==> src/rtl/ring_counter_freq.sv <==
// One-hot walking-bit ring counter advanced by an internal prescaler tick.
// Direction is chosen by mode at each tick; corrupted states recover to bit 0.
module ring_counter_freq #(
  parameter int unsigned WIDTH = 8,
  parameter int unsigned DIV   = 4
) (
  input  logic             mclk,
  input  logic             rst,
  input  logic             mode,
  output logic [WIDTH-1:0] cnt
);

  localparam int unsigned PW = (DIV > 1) ? $clog2(DIV) : 1;

  if (WIDTH < 2 || DIV < 1) begin : g_bad_param
    $error("ring_counter_freq: WIDTH must be >= 2 and DIV >= 1");
  end

  logic [PW-1:0]    r_pre;
  logic [WIDTH-1:0] r_cnt;
  logic             w_tick;
  logic [PW-1:0]    w_pre_nxt;
  logic [WIDTH-1:0] w_cnt_nxt;

  // Prescaler wraps at DIV-1; the wrap edge is the advance edge.
  always_comb begin
    w_tick    = (r_pre == PW'(DIV - 1));
    w_pre_nxt = w_tick ? '0 : r_pre + PW'(1);
  end

  // Ring next state: hold between ticks, reseed if not exactly one-hot.
  always_comb begin
    w_cnt_nxt = r_cnt;
    if (w_tick) begin
      if (!$onehot(r_cnt)) begin
        w_cnt_nxt = WIDTH'(1);
      end else if (mode) begin
        w_cnt_nxt = {r_cnt[0], r_cnt[WIDTH-1:1]};
      end else begin
        w_cnt_nxt = {r_cnt[WIDTH-2:0], r_cnt[WIDTH-1]};
      end
    end
  end

  always_ff @(posedge mclk) begin
    if (rst) begin
      r_pre <= '0;
      r_cnt <= WIDTH'(1);
    end else begin
      r_pre <= w_pre_nxt;
      r_cnt <= w_cnt_nxt;
    end
  end

  assign cnt = r_cnt;

endmodule

==> config.mk <==
export PLATFORM = ihp-sg13g2
export DESIGN_NAME = ring_counter_freq
export DESIGN_NICKNAME = d
export VERILOG_FILES = /design/src/rtl/ring_counter_freq.sv
export SDC_FILE = /design/constraint.sdc
export NUM_CORES = 1
export LEC_CHECK = 0
export ABC_CLOCK_PERIOD_IN_PS = 1500
export BUFFER_PORTS_ARGS = -buffer_cell sg13g2_buf_2
export CORE_AREA = 25 25 88 91
export DETAILED_ROUTE_END_ITERATION = 8
export DIE_AREA = 0 0 113 116
export GPL_TIMING_DRIVEN = 0
export PLACE_DENSITY = 0.43
export SYNTH_ARGS = -nofsm -noshare
export SYNTH_HDL_FRONTEND = slang
export SYNTH_SLANG_ARGS = --single-unit
==> constraint.sdc <==
create_clock -name mclk -period 1.5 [get_ports mclk]
set_input_delay 0.3 -clock mclk [delete_from_list [all_inputs] [get_ports mclk]]
set_output_delay 0.3 -clock mclk [all_outputs]
set_load 0.005 [all_outputs]
==> ihp-sg13g2_excerpts/config.mk <==
# From ihp-sg13g2/config.mk (excerpt)
# A value set with ?= is a default, which the design's own settings replace.
export DONT_USE_CELLS += \
sg13g2_lgcp_1 \
sg13g2_sighold \
sg13g2_slgcp_1 \
sg13g2_dfrbp_2
export CORE_MARGIN ?= 17.5
export PLACE_DENSITY ?= 0.65
export MIN_ROUTING_LAYER    ?= Metal2
export MAX_ROUTING_LAYER    ?= Metal5
==> ihp-sg13g2_excerpts/tech.lef <==
# From ihp-sg13g2/lef/sg13g2_tech.lef (excerpt)
LAYER Metal1
  TYPE ROUTING ;
  DIRECTION HORIZONTAL ;
  PITCH 0.42 ;
  WIDTH 0.16 ;
END Metal1
LAYER Metal2
  TYPE ROUTING ;
  DIRECTION VERTICAL ;
  PITCH 0.48 ;
  WIDTH 0.20 ;
END Metal2
LAYER Metal3
  TYPE ROUTING ;
  DIRECTION HORIZONTAL ;
  PITCH 0.42 ;
  WIDTH 0.20 ;
END Metal3
LAYER Metal4
  TYPE ROUTING ;
  DIRECTION VERTICAL ;
  PITCH 0.48 ;
  WIDTH 0.20 ;
END Metal4
LAYER Metal5
  TYPE ROUTING ;
  DIRECTION HORIZONTAL ;
  PITCH 0.42 ;
  WIDTH 0.20 ;
END Metal5
# From ihp-sg13g2/lef/sg13g2_stdcell.lef (excerpt)
SITE CoreSite
  CLASS CORE ;
  SIZE 0.48 BY 3.78 ;
END CoreSite
==> ihp-sg13g2_excerpts/setRC.tcl <==
# From ihp-sg13g2/setRC.tcl (excerpt)
# Resistance in kohm and capacitance in pF, per um of wire. Final timing uses extracted values instead.
set_layer_rc -layer Metal2 -resistance 2.53519E-03 -capacitance 1.69121E-04
set_layer_rc -layer Metal3 -resistance 1.54329E-03 -capacitance 1.82832E-04
set_layer_rc -layer Metal4 -resistance 6.31424E-04 -capacitance 1.66454E-04
set_layer_rc -layer Metal5 -resistance 6.84051E-04 -capacitance 8.57431E-05
set_wire_rc -signal -resistance 2.07259E-03 -capacitance 1.73072E-04
set_wire_rc -clock -resistance 2.48603E-03 -capacitance 1.44812E-04
==> ihp-sg13g2_excerpts/cells.lib <==
/* Parts of the Liberty data used for synthesis and timing (excerpt, values as in the source).
   Cells: for some kinds of gate, the type with the most instances after synthesis of the first run.
   It also covers part of the worst setup path after synthesis of the first run. Delay tables are
   given for some arcs of that path, cut to the rows and columns near its slews and loads. Where
   several tables fit an arc's edges, the slowest sets its delay; tables that set no delay on this
   path are left out. The other tables are samples, cut to their first index points. Everything else
   is left out. */
/* ihp-sg13g2/lib/sg13g2_stdcell_typ_1p20V_25C.lib */
library (sg13g2_stdcell_typ_1p20V_25C) {
  delay_model : table_lookup;
  capacitive_load_unit (1,pf);
  leakage_power_unit : "1pW";
  time_unit : "1ns";
  voltage_unit : "1V";
  nom_temperature : 25;
  nom_voltage : 1.2;
  operating_conditions (sg13g2_stdcell_typ_1p20V_25C) {
    process : 1;
    temperature : 25;
    voltage : 1.2;
  }
  power_lut_template (POWER_7x7ds1) {
    variable_1 : input_transition_time;
    variable_2 : total_output_net_capacitance;
  }
  lu_table_template (TIMING_DELAY_7x7ds1) {
    variable_1 : input_net_transition;
    variable_2 : total_output_net_capacitance;
  }
  power_lut_template (passive_POWER_7x1ds1) {
    variable_1 : input_transition_time;
  }
  cell (sg13g2_a21oi_1) {
    area : 9.072;
    cell_leakage_power : 114.477;
    pin (Y) {
      direction : "output";
      function : "!((A1*A2)+B1)";
      max_capacitance : 0.3;
      internal_power () {
        related_pin : "B1";
        rise_power (POWER_7x7ds1) {
          index_1 ("0.0186, 0.0966, 0.174");
          index_2 ("0.001, 0.0234, 0.039");
          values ( \
            "0.00220478, 0.00264468, 0.0026041", \
            "0.00214634, 0.00240001, 0.00244723", \
            "0.00229774, 0.00232475, 0.00238325" \
          );
        }
      }
    }
    pin (A1) {
      direction : "input";
      capacitance : 0.00301392;
      rise_capacitance : 0.00298592;
      fall_capacitance : 0.00304192;
    }
    pin (A2) {
      direction : "input";
      capacitance : 0.00304949;
      rise_capacitance : 0.00309582;
      fall_capacitance : 0.00300316;
    }
    pin (B1) {
      direction : "input";
      capacitance : 0.00287829;
      rise_capacitance : 0.0029488;
      fall_capacitance : 0.00280779;
    }
  }
  cell (sg13g2_dfrbpq_1) {
    area : 48.9888;
    cell_leakage_power : 510.516;
    pin (Q) {
      direction : "output";
      function : "IQ";
      max_capacitance : 0.3;
      timing () {
        related_pin : "CLK";
        timing_sense : non_unate;
        timing_type : rising_edge;
        cell_rise (TIMING_DELAY_7x7ds1) {
          index_1 ("0.0186, 0.0966");
          index_2 ("0.0234, 0.039");
          values ( \
            "0.221556, 0.264872", \
            "0.259702, 0.303134" \
          );
        }
      }
    }
    pin (CLK) {
      direction : "input";
      capacitance : 0.00276968;
      rise_capacitance : 0.00296935;
      fall_capacitance : 0.00253673;
      internal_power () {
        rise_power (passive_POWER_7x1ds1) {
          index_1 ("0.0186, 0.0966");
          values ( \
            "0.0110468, 0.0106605" \
          );
        }
      }
    }
    pin (D) {
      direction : "input";
      capacitance : 0.00141962;
      rise_capacitance : 0.00140953;
      fall_capacitance : 0.00142972;
    }
    pin (RESET_B) {
      direction : "input";
      capacitance : 0.00508666;
      rise_capacitance : 0.00509659;
      fall_capacitance : 0.00507838;
    }
    ff (IQ,IQN) {
      clear : "RESET_B'";
      clocked_on : "CLK";
      next_state : "D";
    }
  }
  cell (sg13g2_mux2_1) {
    area : 18.144;
    pin (X) {
      direction : "output";
      function : "(!S*A0)+(S*A1)";
      max_capacitance : 0.3;
      timing () {
        related_pin : "S";
        timing_sense : negative_unate;
        timing_type : combinational;
        when : "(A0 * !A1)";
        cell_fall (TIMING_DELAY_7x7ds1) {
          index_1 ("0.0186, 0.0966, 0.174, 0.3294");
          index_2 ("0.001, 0.0234, 0.039");
          values ( \
            "0.138607, 0.204684, 0.240811", \
            "0.171992, 0.237997, 0.274246", \
            "0.193266, 0.259153, 0.295551", \
            "0.223782, 0.289763, 0.326061" \
          );
        }
      }
    }
    pin (A0) {
      direction : "input";
      capacitance : 0.00278055;
      rise_capacitance : 0.00282301;
      fall_capacitance : 0.00273808;
    }
    pin (A1) {
      direction : "input";
      capacitance : 0.00288461;
      rise_capacitance : 0.0029269;
      fall_capacitance : 0.00284232;
    }
    pin (S) {
      direction : "input";
      capacitance : 0.00505031;
      rise_capacitance : 0.00509659;
      fall_capacitance : 0.00500403;
    }
  }
  cell (sg13g2_nand2_1) {
    area : 7.2576;
    cell_leakage_power : 81.2456;
    pin (Y) {
      direction : "output";
      function : "!(A*B)";
      max_capacitance : 0.3;
    }
    pin (A) {
      direction : "input";
      capacitance : 0.00288593;
      rise_capacitance : 0.00292764;
      fall_capacitance : 0.00284422;
    }
    pin (B) {
      direction : "input";
      capacitance : 0.00297812;
      rise_capacitance : 0.00309603;
      fall_capacitance : 0.0028602;
    }
  }
  cell (sg13g2_nor2b_1) {
    area : 9.072;
    cell_leakage_power : 130.258;
    pin (Y) {
      direction : "output";
      function : "!(A+!B_N)";
      max_capacitance : 0.3;
    }
    pin (A) {
      direction : "input";
      capacitance : 0.00292348;
      rise_capacitance : 0.00299738;
      fall_capacitance : 0.00284958;
    }
    pin (B_N) {
      direction : "input";
      capacitance : 0.00226593;
      rise_capacitance : 0.00229613;
      fall_capacitance : 0.00223574;
    }
  }
  cell (sg13g2_o21ai_1) {
    area : 9.072;
    cell_leakage_power : 126.64;
    pin (Y) {
      direction : "output";
      function : "!((A1+A2)*B1)";
      max_capacitance : 0.3;
      timing () {
        related_pin : "A1";
        timing_sense : negative_unate;
        timing_type : combinational;
        cell_rise (TIMING_DELAY_7x7ds1) {
          index_1 ("0.0186, 0.0966");
          index_2 ("0.0234, 0.039");
          values ( \
            "0.223627, 0.330984", \
            "0.256032, 0.363672" \
          );
        }
        cell_fall (TIMING_DELAY_7x7ds1) {
          index_1 ("0.0966, 0.174, 0.3294");
          index_2 ("0.001, 0.0234");
          values ( \
            "0.0732122, 0.176555", \
            "0.089886, 0.206298", \
            "0.11147, 0.254549" \
          );
        }
      }
    }
    pin (A1) {
      direction : "input";
      capacitance : 0.00337155;
      rise_capacitance : 0.00346418;
      fall_capacitance : 0.00327892;
    }
    pin (A2) {
      direction : "input";
      capacitance : 0.0033406;
      rise_capacitance : 0.00352754;
      fall_capacitance : 0.00315366;
    }
    pin (B1) {
      direction : "input";
      capacitance : 0.00320963;
      rise_capacitance : 0.00329962;
      fall_capacitance : 0.00311964;
    }
  }
  cell (sg13g2_xnor2_1) {
    area : 14.5152;
    pin (Y) {
      direction : "output";
      function : "!(A^B)";
      max_capacitance : 0.3;
      timing () {
        related_pin : "A";
        timing_sense : positive_unate;
        timing_type : combinational;
        when : "B";
        cell_rise (TIMING_DELAY_7x7ds1) {
          index_1 ("0.0186, 0.0966, 0.174");
          index_2 ("0.001, 0.0234, 0.039");
          values ( \
            "0.0729248, 0.140903, 0.184162", \
            "0.10391, 0.172873, 0.216345", \
            "0.125105, 0.195179, 0.238819" \
          );
        }
      }
    }
    pin (A) {
      direction : "input";
      capacitance : 0.00562179;
      rise_capacitance : 0.00565498;
      fall_capacitance : 0.0055886;
    }
    pin (B) {
      direction : "input";
      capacitance : 0.00508831;
      rise_capacitance : 0.00510961;
      fall_capacitance : 0.00506701;
    }
  }
  cell (sg13g2_xor2_1) {
    area : 14.5152;
    pin (X) {
      direction : "output";
      function : "(A^B)";
      max_capacitance : 0.3;
      timing () {
        related_pin : "A";
        timing_sense : positive_unate;
        timing_type : combinational;
        when : "!B";
        cell_rise (TIMING_DELAY_7x7ds1) {
          index_1 ("0.0966, 0.174, 0.3294");
          index_2 ("0.001, 0.0234");
          values ( \
            "0.108702, 0.241829", \
            "0.133612, 0.266107", \
            "0.170334, 0.302101" \
          );
        }
      }
    }
    pin (A) {
      direction : "input";
      capacitance : 0.00574527;
      rise_capacitance : 0.00581365;
      fall_capacitance : 0.00567688;
    }
    pin (B) {
      direction : "input";
      capacitance : 0.00513561;
      rise_capacitance : 0.00521677;
      fall_capacitance : 0.00505445;
    }
  }
}
---- Use of the excerpt's cells after synthesis of the first run ----
cells by type
  cell              number  total area (um^2)
  dfrbpq_1          10      489.9
  a21oi_1           9       81.6
  nand2_1           9       65.3
  o21ai_1           8       72.6
  nor2b_1           6       54.4
  xnor2_1           3       43.5
  mux2_1            2       36.3
  xor2_1            1       14.5
  other types (11)  20      183.2
  all cells         68      1041.4

---- Worst setup path after synthesis of the first run, arc by arc ----
Ideal clock, no wire load.
start of the path
  path type ............................... reg-to-reg
  clock arrival at the launching flip-flop .. 0.0000 ns
arcs
  cell      arc     transitions  slew at the input (ns)  load capacitance (pF)  cell delay (ns)
  dfrbpq_1  CLK->Q  rise->rise   0.0000                  0.0280                 0.2252
  xor2_1    A->X    rise->rise   0.1214                  0.0056                 0.1443
  xnor2_1   A->Y    rise->rise   0.0818                  0.0080                 0.1197
  mux2_1    S->X    rise->fall   0.1042                  0.0058                 0.1881
  o21ai_1   A1->Y   fall->rise   0.0434                  0.0243                 0.2402
  o21ai_1   A1->Y   rise->fall   0.2707                  0.0014                 0.1059
end of the path
  arrival ................................. 1.0233 ns
  data required time ...................... 1.3681 ns
  path slack .............................. 0.3448 ns

==> flow_summary_export.csv, run 1 <==
group,metric,value,unit
status,status,"completed",
job,cap_viol_max_count,0,
clocking,clk_path_buf_depth,2,
clocking,cts_buffers,3,
drt,routed_via_density,5.77,
drt,dr.pass1.iters,4,
logic_synthesis,synth_top_area_share,47.0,%
setup_path,crit_slowest_cell,"o21ai_1",
drt,wire_per_inst,22.3,um
finish,n_antenna_cell,0,
setup_path,cp_data_required_time,1.54,ns
grt,antenna_found_initial,0,
grt,grt_pass1_wl,3040,um
grt,grt_pass1_vias,496,
setup_path,startpoint,"cnt[6]",
clocking,clkTransAtPathRegs,0.06,ns
power,power,507,uW
floorplanning,core,4010,um^2
setup_path,crit_path_max_incr_delay,0.35,ns
setup_path,worstRegToRegCells,5,
floorplanning,tapCellCount,0,
floorplanning,io_pins,11,
logic_synthesis,synth_top_area_cell,"dfrbpq_1",
drt,drt_iter0_markers,37,
setup_path,worstPathArrival,1.42,ns
clocking,clk_latency,0.16,ns
logic_synthesis,synth_area_leaders,"dfrbpq_1 47%, a21oi_1 7.8%, o21ai_1 7.0%",
finish,layout-drive-gt1-share,15.4,%
timing,tns,0,ns
logic_synthesis,synth_area_per_cell,15.3,um^2
drt,drtAntennaViolNets,0,
timing,finalHoldViolations,0,
setup_path,critical_path.endpoint,"cnt[1]",
setup_path,worstPathCellList,"xor2_1 > xnor2_1 > mux2_1 > o21ai_1 > o21ai_1",
clocking,hold_buffers,0,
setup_path,r2r_slack,0.12,ns
setup_path,endpoint_kind,"flip-flop",
logic_synthesis,ys_seq_elements,10,
timing,rsz0062_at_grt,"no",
timing,fmax,0.723,GHz
timing,fin_hold_ws,0.275,ns
timing,min_period,1.38,ns
drt,vias,525,
place,place_area,1200,um^2
timing,fanout_violations,0,
logic_synthesis,syn_inst,68,
grt,grtUsageTotal,2.22,%
timing,fin_worst_skew,0.00172,ns
grt,grt_overflow_total,0,
min_path,hold_path_depth,2,
logic_synthesis,syn_area,1040,um^2
clocking,cts_sinks,10,
setup_path,cp_common_cell,"o21ai_1",
floorplanning,initial_core_util,26.0,%
floorplanning,dieArea,13100,um^2
setup_path,critPathLaunchType,"flip-flop",
logic_synthesis,ys_seq_area_share,47.0,%
setup_path,r2r_end,"cnt[1]",
power,peakVddDrop,1.48,mV
clocking,h-tree-depth,1,
clocking,clock-root-buffer,"buf_2",
power,p_leak,175,nW
timing,fin_crit_sh,92.3,%
clocking,cts_setup_buffers,0,
logic_synthesis,yosysWarnings,1,
place,numPortBuffers,10,
floorplanning,die_w,113,um
floorplanning,die_h,116,um
setup_path,r2r_start,"cnt[6]",
place,hpwl,1530,um
timing,max_slew_margin,83.3,%
place,place.gp.congestion,0.481,
timing,setup_viol,0,
logic_synthesis,synthFlopType,"dfrbpq_1",
grt,grt_max_degree,9,
logic_synthesis,synth.distinct_cells,19,
setup_path,critPathKind,"flip-flop to flip-flop",
setup_path,cp_max_fo,8,
timing,drv_slew,0,
min_path,min_path_type,"primary input to flip-flop",
min_path,hold_path_startpoint,"rst",
logic_synthesis,synthTopCellsByCount,"10 x dfrbpq_1, 9 x a21oi_1, 9 x nand2_1",
finish,area_growth,18.3,%
drt,routed_wl,2030,um
drt,drc,0,
finish,design_area,1230,um^2
clocking,cts_resized,0,
finish,n_fill_cell,282,
timing,worst_pin_slew,0.418,ns
floorplanning,rows,17,
finish,nNetsFinal,96,
clocking,cts_tree,"done",
logic_synthesis,yosysMostFrequentCell,"dfrbpq_1",
power,power.density,411,nW/um^2
## worst min-delay path by stage
stage / endpoint / slack, ns
3_3_place_gp: r_pre[0] / 0.28
3_5_place_dp: r_pre[0] / 0.28
5_1_grt: r_pre[0] / 0.27
2_1_floorplan: r_pre[0] / 0.27
6_report: r_pre[0] / 0.28
4_1_cts: r_pre[1] / 0.27
## power by group
group	total [mW]	internal, mW	switching, mW
sequential	0.370	0.364	0.00583
clock	0.100	0.0400	0.0600
combinational	0.0366	0.0158	0.0208
total	0.507	0.420	0.0866
## cells by family after synthesis
group | Yosys count | synth area share, %
simple gates | 30 | 24.7
flops | 10 | 47.0
mux | 2 | 3.48
compound gates | 19 | 17.2
xor+xnor | 4 | 5.58
other cells | 1 | 0.697
buf+inv | 2 | 1.22
## sequential cells by signal, indices dropped and copies added (netlist names)
| register | count |
|---|---|
| r_pre | 2 |
| cnt | 8 |
## layout make-up
class	instances	area, um^2	area share (%)
multi-input cells	55	532	43.2
tie cells	10	72.6	5.89
repair buffers	11	98.0	7.95
plain buffers	1	7.26	0.589
clock buffers	3	27.2	2.21
flip-flops and latches	10	490	39.8
inverters	1	5.44	0.442
## per-stage QoR
step                      instances  util, %  setup WS, ns
final                            91     30.7         0.116
after global routing             91     30.7       0.00448
after CTS                        91     30.7         0.100
after detailed placement         88     30.0         0.115
after global placement           87     29.9         0.119
after floorplan                  77        -         0.345
## metal layers
| layer | wire length (um) | GRT usage, % |
|---|---|---|
| Metal2 | 1130 | 5.31 |
| Metal3 | 887 | 3.72 |
| Metal4 | 10 | 0 |
| Metal5 | 0 | 0 |
## layout by cell type (no fill, tap or decap)
cell type	netlist	routed
or2_2	1	1
inv_1	1	1
nor4_1	2	2
xor2_1	1	1
nor2_1	6	6
nand3_1	1	1
a221oi_1	1	1
buf_2	0	13
nor2b_1	6	6
mux2_1	2	2
o21ai_1	8	8
nor3_1	3	3
a21oi_1	9	9
dfrbpq_1	10	10
nand3b_1	2	2
nand2_1	9	9
xnor2_1	3	3
buf_1	1	2
tiehi	1	10
a22oi_1	1	1
## worst max-delay path: cells and delay by family (launching register included)
family          cells  cell delay [ns]
flops               1             0.27
mux                 1             0.20
compound gates      2             0.49
xor+xnor            2             0.30
Power figures use the tool's default switching activity.
==> run 2, diff against run 1 <==
--- a/config.mk
+++ b/config.mk
@@ -6,12 +6,12 @@
 export NUM_CORES = 1
 export LEC_CHECK = 0
 export ABC_CLOCK_PERIOD_IN_PS = 1500
-export BUFFER_PORTS_ARGS = -buffer_cell sg13g2_buf_2
 export CORE_AREA = 25 25 88 91
 export DETAILED_ROUTE_END_ITERATION = 8
 export DIE_AREA = 0 0 113 116
+export DONT_BUFFER_PORTS = 1
 export GPL_TIMING_DRIVEN = 0
-export PLACE_DENSITY = 0.43
+export PLACE_DENSITY = 0.4
 export SYNTH_ARGS = -nofsm -noshare
 export SYNTH_HDL_FRONTEND = slang
 export SYNTH_SLANG_ARGS = --single-unit
==> flow_summary_export.csv, run 2 (synthesis gave the netlist of run 1 again) <==
group,metric,value,unit
finish,n_antenna_cell,0,
clocking,cts_sinks,10,
setup_path,critPathKind,"flip-flop to flip-flop",
timing,rsz0062_at_grt,"no",
timing,fin_worst_skew,0.00332,ns
floorplanning,initial_core_util,26.0,%
floorplanning,rows,17,
drt,routed_via_density,6.18,
floorplanning,die_w,113,um
setup_path,cp_data_required_time,1.55,ns
floorplanning,die_h,116,um
timing,worst_pin_slew,0.371,ns
grt,grt_max_degree,9,
clocking,hold_buffers,0,
grt,grtUsageTotal,2.45,%
setup_path,worstPathArrival,1.30,ns
timing,tns,0,ns
floorplanning,tapCellCount,0,
drt,vias,513,
setup_path,endpoint_kind,"flip-flop",
timing,drv_slew,0,
clocking,clock-root-buffer,"buf_2",
grt,antenna_found_initial,0,
finish,nNetsFinal,88,
grt,grt_pass1_vias,507,
place,place.gp.congestion,0.484,
drt,drc,0,
job,cap_viol_max_count,0,
finish,largest_register_ffs,8,
place,place_inst,78,
timing,finalHoldViolations,0,
clocking,clk_path_buf_depth,2,
setup_path,cp_max_fo,8,
finish,area_growth,11.3,%
place,numPortBuffers,0,
clocking,clk_latency,0.17,ns
power,peakVddDrop,1.37,mV
finish,instances_no_fill,83,
timing,max_slew_margin,85.2,%
finish,layout-drive-gt1-share,7.23,%
grt,grt_pass1_wl,3440,um
power,power.density,434,nW/um^2
power,p_leak,178,nW
grt,grt_overflow_total,0,
place,hpwl,1550,um
clocking,h-tree-depth,1,
timing,min_period,1.25,ns
clocking,cts_tree,"done",
drt,routed_wl,2150,um
drt,drt_iter0_markers,46,
drt,wire_per_inst,25.9,um
timing,setup_viol,0,
setup_path,worstRegToRegCells,6,
timing,fanout_violations,0,
timing,fmax,0.803,GHz
clocking,cts_buffers,3,
floorplanning,dieArea,13100,um^2
floorplanning,core,4010,um^2
drt,dr.pass1.iters,4,
min_path,min_path_type,"primary input to flip-flop",
status,status,"completed",
finish,mostFrequentLayoutCells,"10 x dfrbpq_1, 10 x tiehi, 9 x nand2_1, 9 x a21oi_1, 8 x o21ai_1",
clocking,clkTransAtPathRegs,0.06,ns
drt,drtAntennaViolNets,0,
timing,fin_crit_sh,83.0,%
setup_path,critPathLaunchType,"flip-flop",
min_path,hold_path_depth,1,
floorplanning,io_pins,11,
[run 2: layer usage]
metal	wire (um)	global-route usage, %	part of all wire, %
Metal3	984	3.89	46
Metal5	0	0	0
Metal4	36	0	1.7
Metal2	1130	6.12	53
[run 2: repair_timing]
action | CTS | global route
setup buffers | 0 | 2
endpoints found under the setup margin | 0 | 7
gates resized for setup | 0 | 0
[run 2: cell type report]
class	count	area, um^2
fillers	283	2850
inverters	1	5.44
flip-flops and latches	10	490
multi-input cells	55	532
plain buffers	1	7.26
clock buffers	3	27.2
tie cells	10	72.6
repair buffers	3	25.4
[run 2: path summary, 6_finish.rpt]
path,start,endpoint,slack (ns)
min,rst,r_pre[0],0.18
max reg2reg,cnt[3],cnt[5],0.25
min reg2reg,r_pre[0],r_pre[0],0.32
max,cnt[3],cnt[5],0.25
[run 2: power by group]
part / internal [mW] / switching (mW)
logic: 0.0136 / 0.0179
registers: 0.364 / 0.00707
clock network: 0.0400 / 0.0601
[run 2: metrics by stage]
stage                     setup WS, ns  total power, mW  utilization [%]  area (um^2)  hold WS [ns]
after floorplan                  0.345            0.400                -         1110         0.265
after global placement          0.0529            0.407             27.6         1110         0.293
after detailed placement        0.0464            0.408             27.8         1110         0.297
after CTS                       0.0219            0.505             28.5         1140         0.177
after global routing             0.162            0.523             28.9         1160         0.161
final                            0.255            0.503             28.9         1160         0.176
[run 2: critical path, cell delays in order (launching register included)]
cell      delay (ns)
dfrbpq_1        0.30
xor2_1          0.18
xnor2_1         0.15
mux2_1          0.20
o21ai_1         0.11
buf_2           0.13
o21ai_1         0.07
==> run 3, diff against run 2 <==
--- a/config.mk
+++ b/config.mk
@@ -5,13 +5,14 @@
 export SDC_FILE = /design/constraint.sdc
 export NUM_CORES = 1
 export LEC_CHECK = 0
-export ABC_CLOCK_PERIOD_IN_PS = 1500
+export ABC_AREA = 1
+export ABC_CLOCK_PERIOD_IN_PS = 1200
 export CORE_AREA = 25 25 88 91
 export DETAILED_ROUTE_END_ITERATION = 8
 export DIE_AREA = 0 0 113 116
 export DONT_BUFFER_PORTS = 1
 export GPL_TIMING_DRIVEN = 0
-export PLACE_DENSITY = 0.4
+export PLACE_DENSITY = 0.46
 export SYNTH_ARGS = -nofsm -noshare
 export SYNTH_HDL_FRONTEND = slang
 export SYNTH_SLANG_ARGS = --single-unit
==> constraint.sdc (replaced) <==
create_clock -name mclk -period 1.2 [get_ports mclk]
set_input_delay 0.24 -clock mclk [delete_from_list [all_inputs] [get_ports mclk]]
set_output_delay 0.24 -clock mclk [all_outputs]
set_load 0.005 [all_outputs]
==> flow_summary_export.csv, run 3 <==
group,metric,value,unit
drt,drc,0,
setup_path,r2r_end,"cnt[7]",
power,power_switching,144,uW
logic_synthesis,synth_top_area_cell,"dfrbpq_1",
timing,finalHoldViolations,0,
timing,max_slew_margin,91.3,%
timing,fin_crit_sh,99.5,%
finish,mostFrequentLayoutCells,"30 x nand2_1, 13 x nor2_1, 13 x nand3_1",
timing,fanout_violations,0,
grt,grt_pass1_wl,3690,um
setup_path,r2r_slack,0.006,ns
finish,largest_register_ffs,8,
finish,mostFrequentLayoutCell,"nand2_1",
logic_synthesis,ys_seq_elements,10,
logic_synthesis,synth_top_area_share,38.5,%
finish,area_growth,9.84,%
grt,grt_pass1_vias,636,
logic_synthesis,syn_area,1270,um^2
grt,grtUsageTotal,2.60,%
timing,fin_worst_skew,0.00182,ns
clocking,clock-root-buffer,"buf_2",
grt,antenna_found_initial,0,
clocking,cts_sinks,10,
timing,layout_setup_ws,0.00649,ns
floorplanning,rows,17,
drt,drt-metal2-wl,1320,um
setup_path,worstRegToRegCells,10,
power,power.density,494,nW/um^2
floorplanning,initial_core_util,31.7,%
timing,fmax,0.838,GHz
timing,rsz0062_at_grt,"yes",
finish,layout-drive-gt1-share,13.9,%
logic_synthesis,synth_area_per_cell,12.0,um^2
timing,drv_slew,0,
logic_synthesis,syn_inst,106,
grt,grt_overflow_total,0,
setup_path,r2r_start,"cnt[1]",
grt,grt_max_degree,9,
logic_synthesis,ys_seq_area_share,38.5,%
setup_path,worstPathArrival,1.24,ns
finish,n_antenna_cell,0,
clocking,clkTransAtPathRegs,0.06,ns
clocking,hold_buffers,0,
setup_path,endpoint_kind,"flip-flop",
drt,vias,662,
place,place.gp.congestion,0.466,
timing,min_period,1.19,ns
drt,dr.pass1.iters,3,
clocking,cts_buffers,3,
logic_synthesis,yosysWarnings,1,
logic_synthesis,synthFlopType,"dfrbpq_1",
logic_synthesis,synthTopCellsByCount,"30 x nand2_1, 13 x nand3_1, 13 x nor2_1",
drt,drt_iter0_markers,34,
floorplanning,io_pins,11,
setup_path,critPathKind,"flip-flop to flip-flop",
setup_path,cp_max_fo,7,
power,p_int,546,uW
floorplanning,dieArea,13100,um^2
power,p_leak,162,nW
drt,wl_metal4,28,um
finish,design_area,1400,um^2
power,swShare,20.8,%
status,status,"completed",
min_path,holdPathEnd,"cnt[6]",
floorplanning,core,4010,um^2
logic_synthesis,yosysMostFrequentCell,"nand2_1",
drt,drtAntennaViolNets,0,
place,hpwl,1890,um
timing,setup_viol,0,
drt,wire_per_inst,19.8,um
clocking,clk_path_buf_depth,2,
place,preCtsSetupSlack,-0.0242,ns
place,place_area,1350,um^2
logic_synthesis,synth_area_leaders,"dfrbpq_1 39%, nand2_1 17%, nand3_1 9.3%",
clocking,clk_latency,0.16,ns
setup_path,critPathLaunchType,"flip-flop",
min_path,hold_path_startpoint,"rst",
power,seqPwrFrac,68.5,%
power,peakVddDrop,2.91,mV
power,power_frac_comb,13.6,%
drt,routed_wl,2420,um
power,pwr-share-clk,17.9,%
clocking,h-tree-depth,1,
floorplanning,die_w,113,um
min_path,hold_path_depth,3,
drt,dr_wl_metal3,1070,um
min_path,min_path_type,"primary input to flip-flop",
setup_path,cp_data_required_time,1.25,ns
power,power,690,uW
floorplanning,die_h,116,um
timing,worst_pin_slew,0.217,ns
floorplanning,tapCellCount,0,
clocking,cts_tree,"done",
drt,routed_via_density,5.43,
place,numPortBuffers,0,
logic_synthesis,synth.distinct_cells,16,
finish,nNetsFinal,127,
job,cap_viol_max_count,0,
==> run 3: worst max-delay path by stage <==
stage	startpoint	to	slack (ns)	depth (start not counted)
CTS	cnt[1]	cnt[7]	0.01	10
global placement	cnt[1]	cnt[2]	-0.004	10
finish	cnt[1]	cnt[7]	0.006	10
detailed placement	cnt[1]	cnt[7]	-0.02	10
global route	cnt[1]	cnt[2]	-0.08	10
floorplan	cnt[1]	cnt[1]	0.19	10
==> run 3: cell type report <==
| cell class | count | area [um^2] |
|---|---|---|
| sequential | 10 | 494 |
| buffer | 2 | 21.8 |
| fill | 290 | 2610 |
| inverter | 12 | 70.8 |
| clock buffer | 3 | 27.2 |
| tie | 10 | 72.6 |
| timing repair buffer | 4 | 29.0 |
| multi-input combinational | 81 | 682 |
==> run 3: power groups by stage <==
| stage | registers, mW | clock network [mW] | logic [mW] |
|---|---|---|---|
| floorplan | 0.476 | 0 | 0.0712 |
| global placement | 0.481 | 0 | 0.0873 |
| detailed placement | 0.480 | 0 | 0.0894 |
| CTS | 0.473 | 0.130 | 0.0897 |
| global route | 0.473 | 0.145 | 0.104 |
| finish | 0.472 | 0.124 | 0.0939 |
==> run 3: logic make-up (layout without fill, tap and decap cells) <==
logic type	count (synthesis)	after routing	share of synthesized area, %
other	1	10	0.571
buffers and inverters	14	21	7.28
and+or+nand+nor	68	68	43.5
DFF	10	10	38.5
xor gates and xnor gates	2	2	2.28
AOI/OAI and AO/OA	11	11	7.85
==> run 3: layer usage <==
metal | share of wire [%] | up-vias | track usage [%]
Metal1 | - | 361 | -
Metal2 | 54 | 295 | 6.50
Metal3 | 44 | 6 | 4.09
Metal4 | 1.2 | 0 | 0.0352
Metal5 | 0 | - | 0
==> run 3: stage by stage <==
stage	utilization [%]	setup TNS (ns)	hold slack [ns]	instances
floorplan	-	0	0.244	115
global placement	33.3	-0.00610	0.264	115
detailed placement	33.7	-0.0632	0.263	117
CTS	34.5	0	0.232	120
global route	34.8	-0.512	0.233	122
finish	34.8	0	0.233	122
==> run 3: critical path, cell delays in order, from the launching register on <==
cell      delay, ns
dfrbpq_2       0.25
inv_2          0.04
nand2_2        0.03
nand3_1        0.15
nand2_1        0.10
nand2_2        0.06
nand2_2        0.04
a21oi_1        0.08
nor2_2         0.16
nand3_1        0.12
nand2_1        0.05
==> run 3: timing repair <==
action,4_1_cts,5_1_grt
setup buffers,0,2
resized for setup,2,0
endpoints found under the setup margin,8,8
pin swaps,0,4
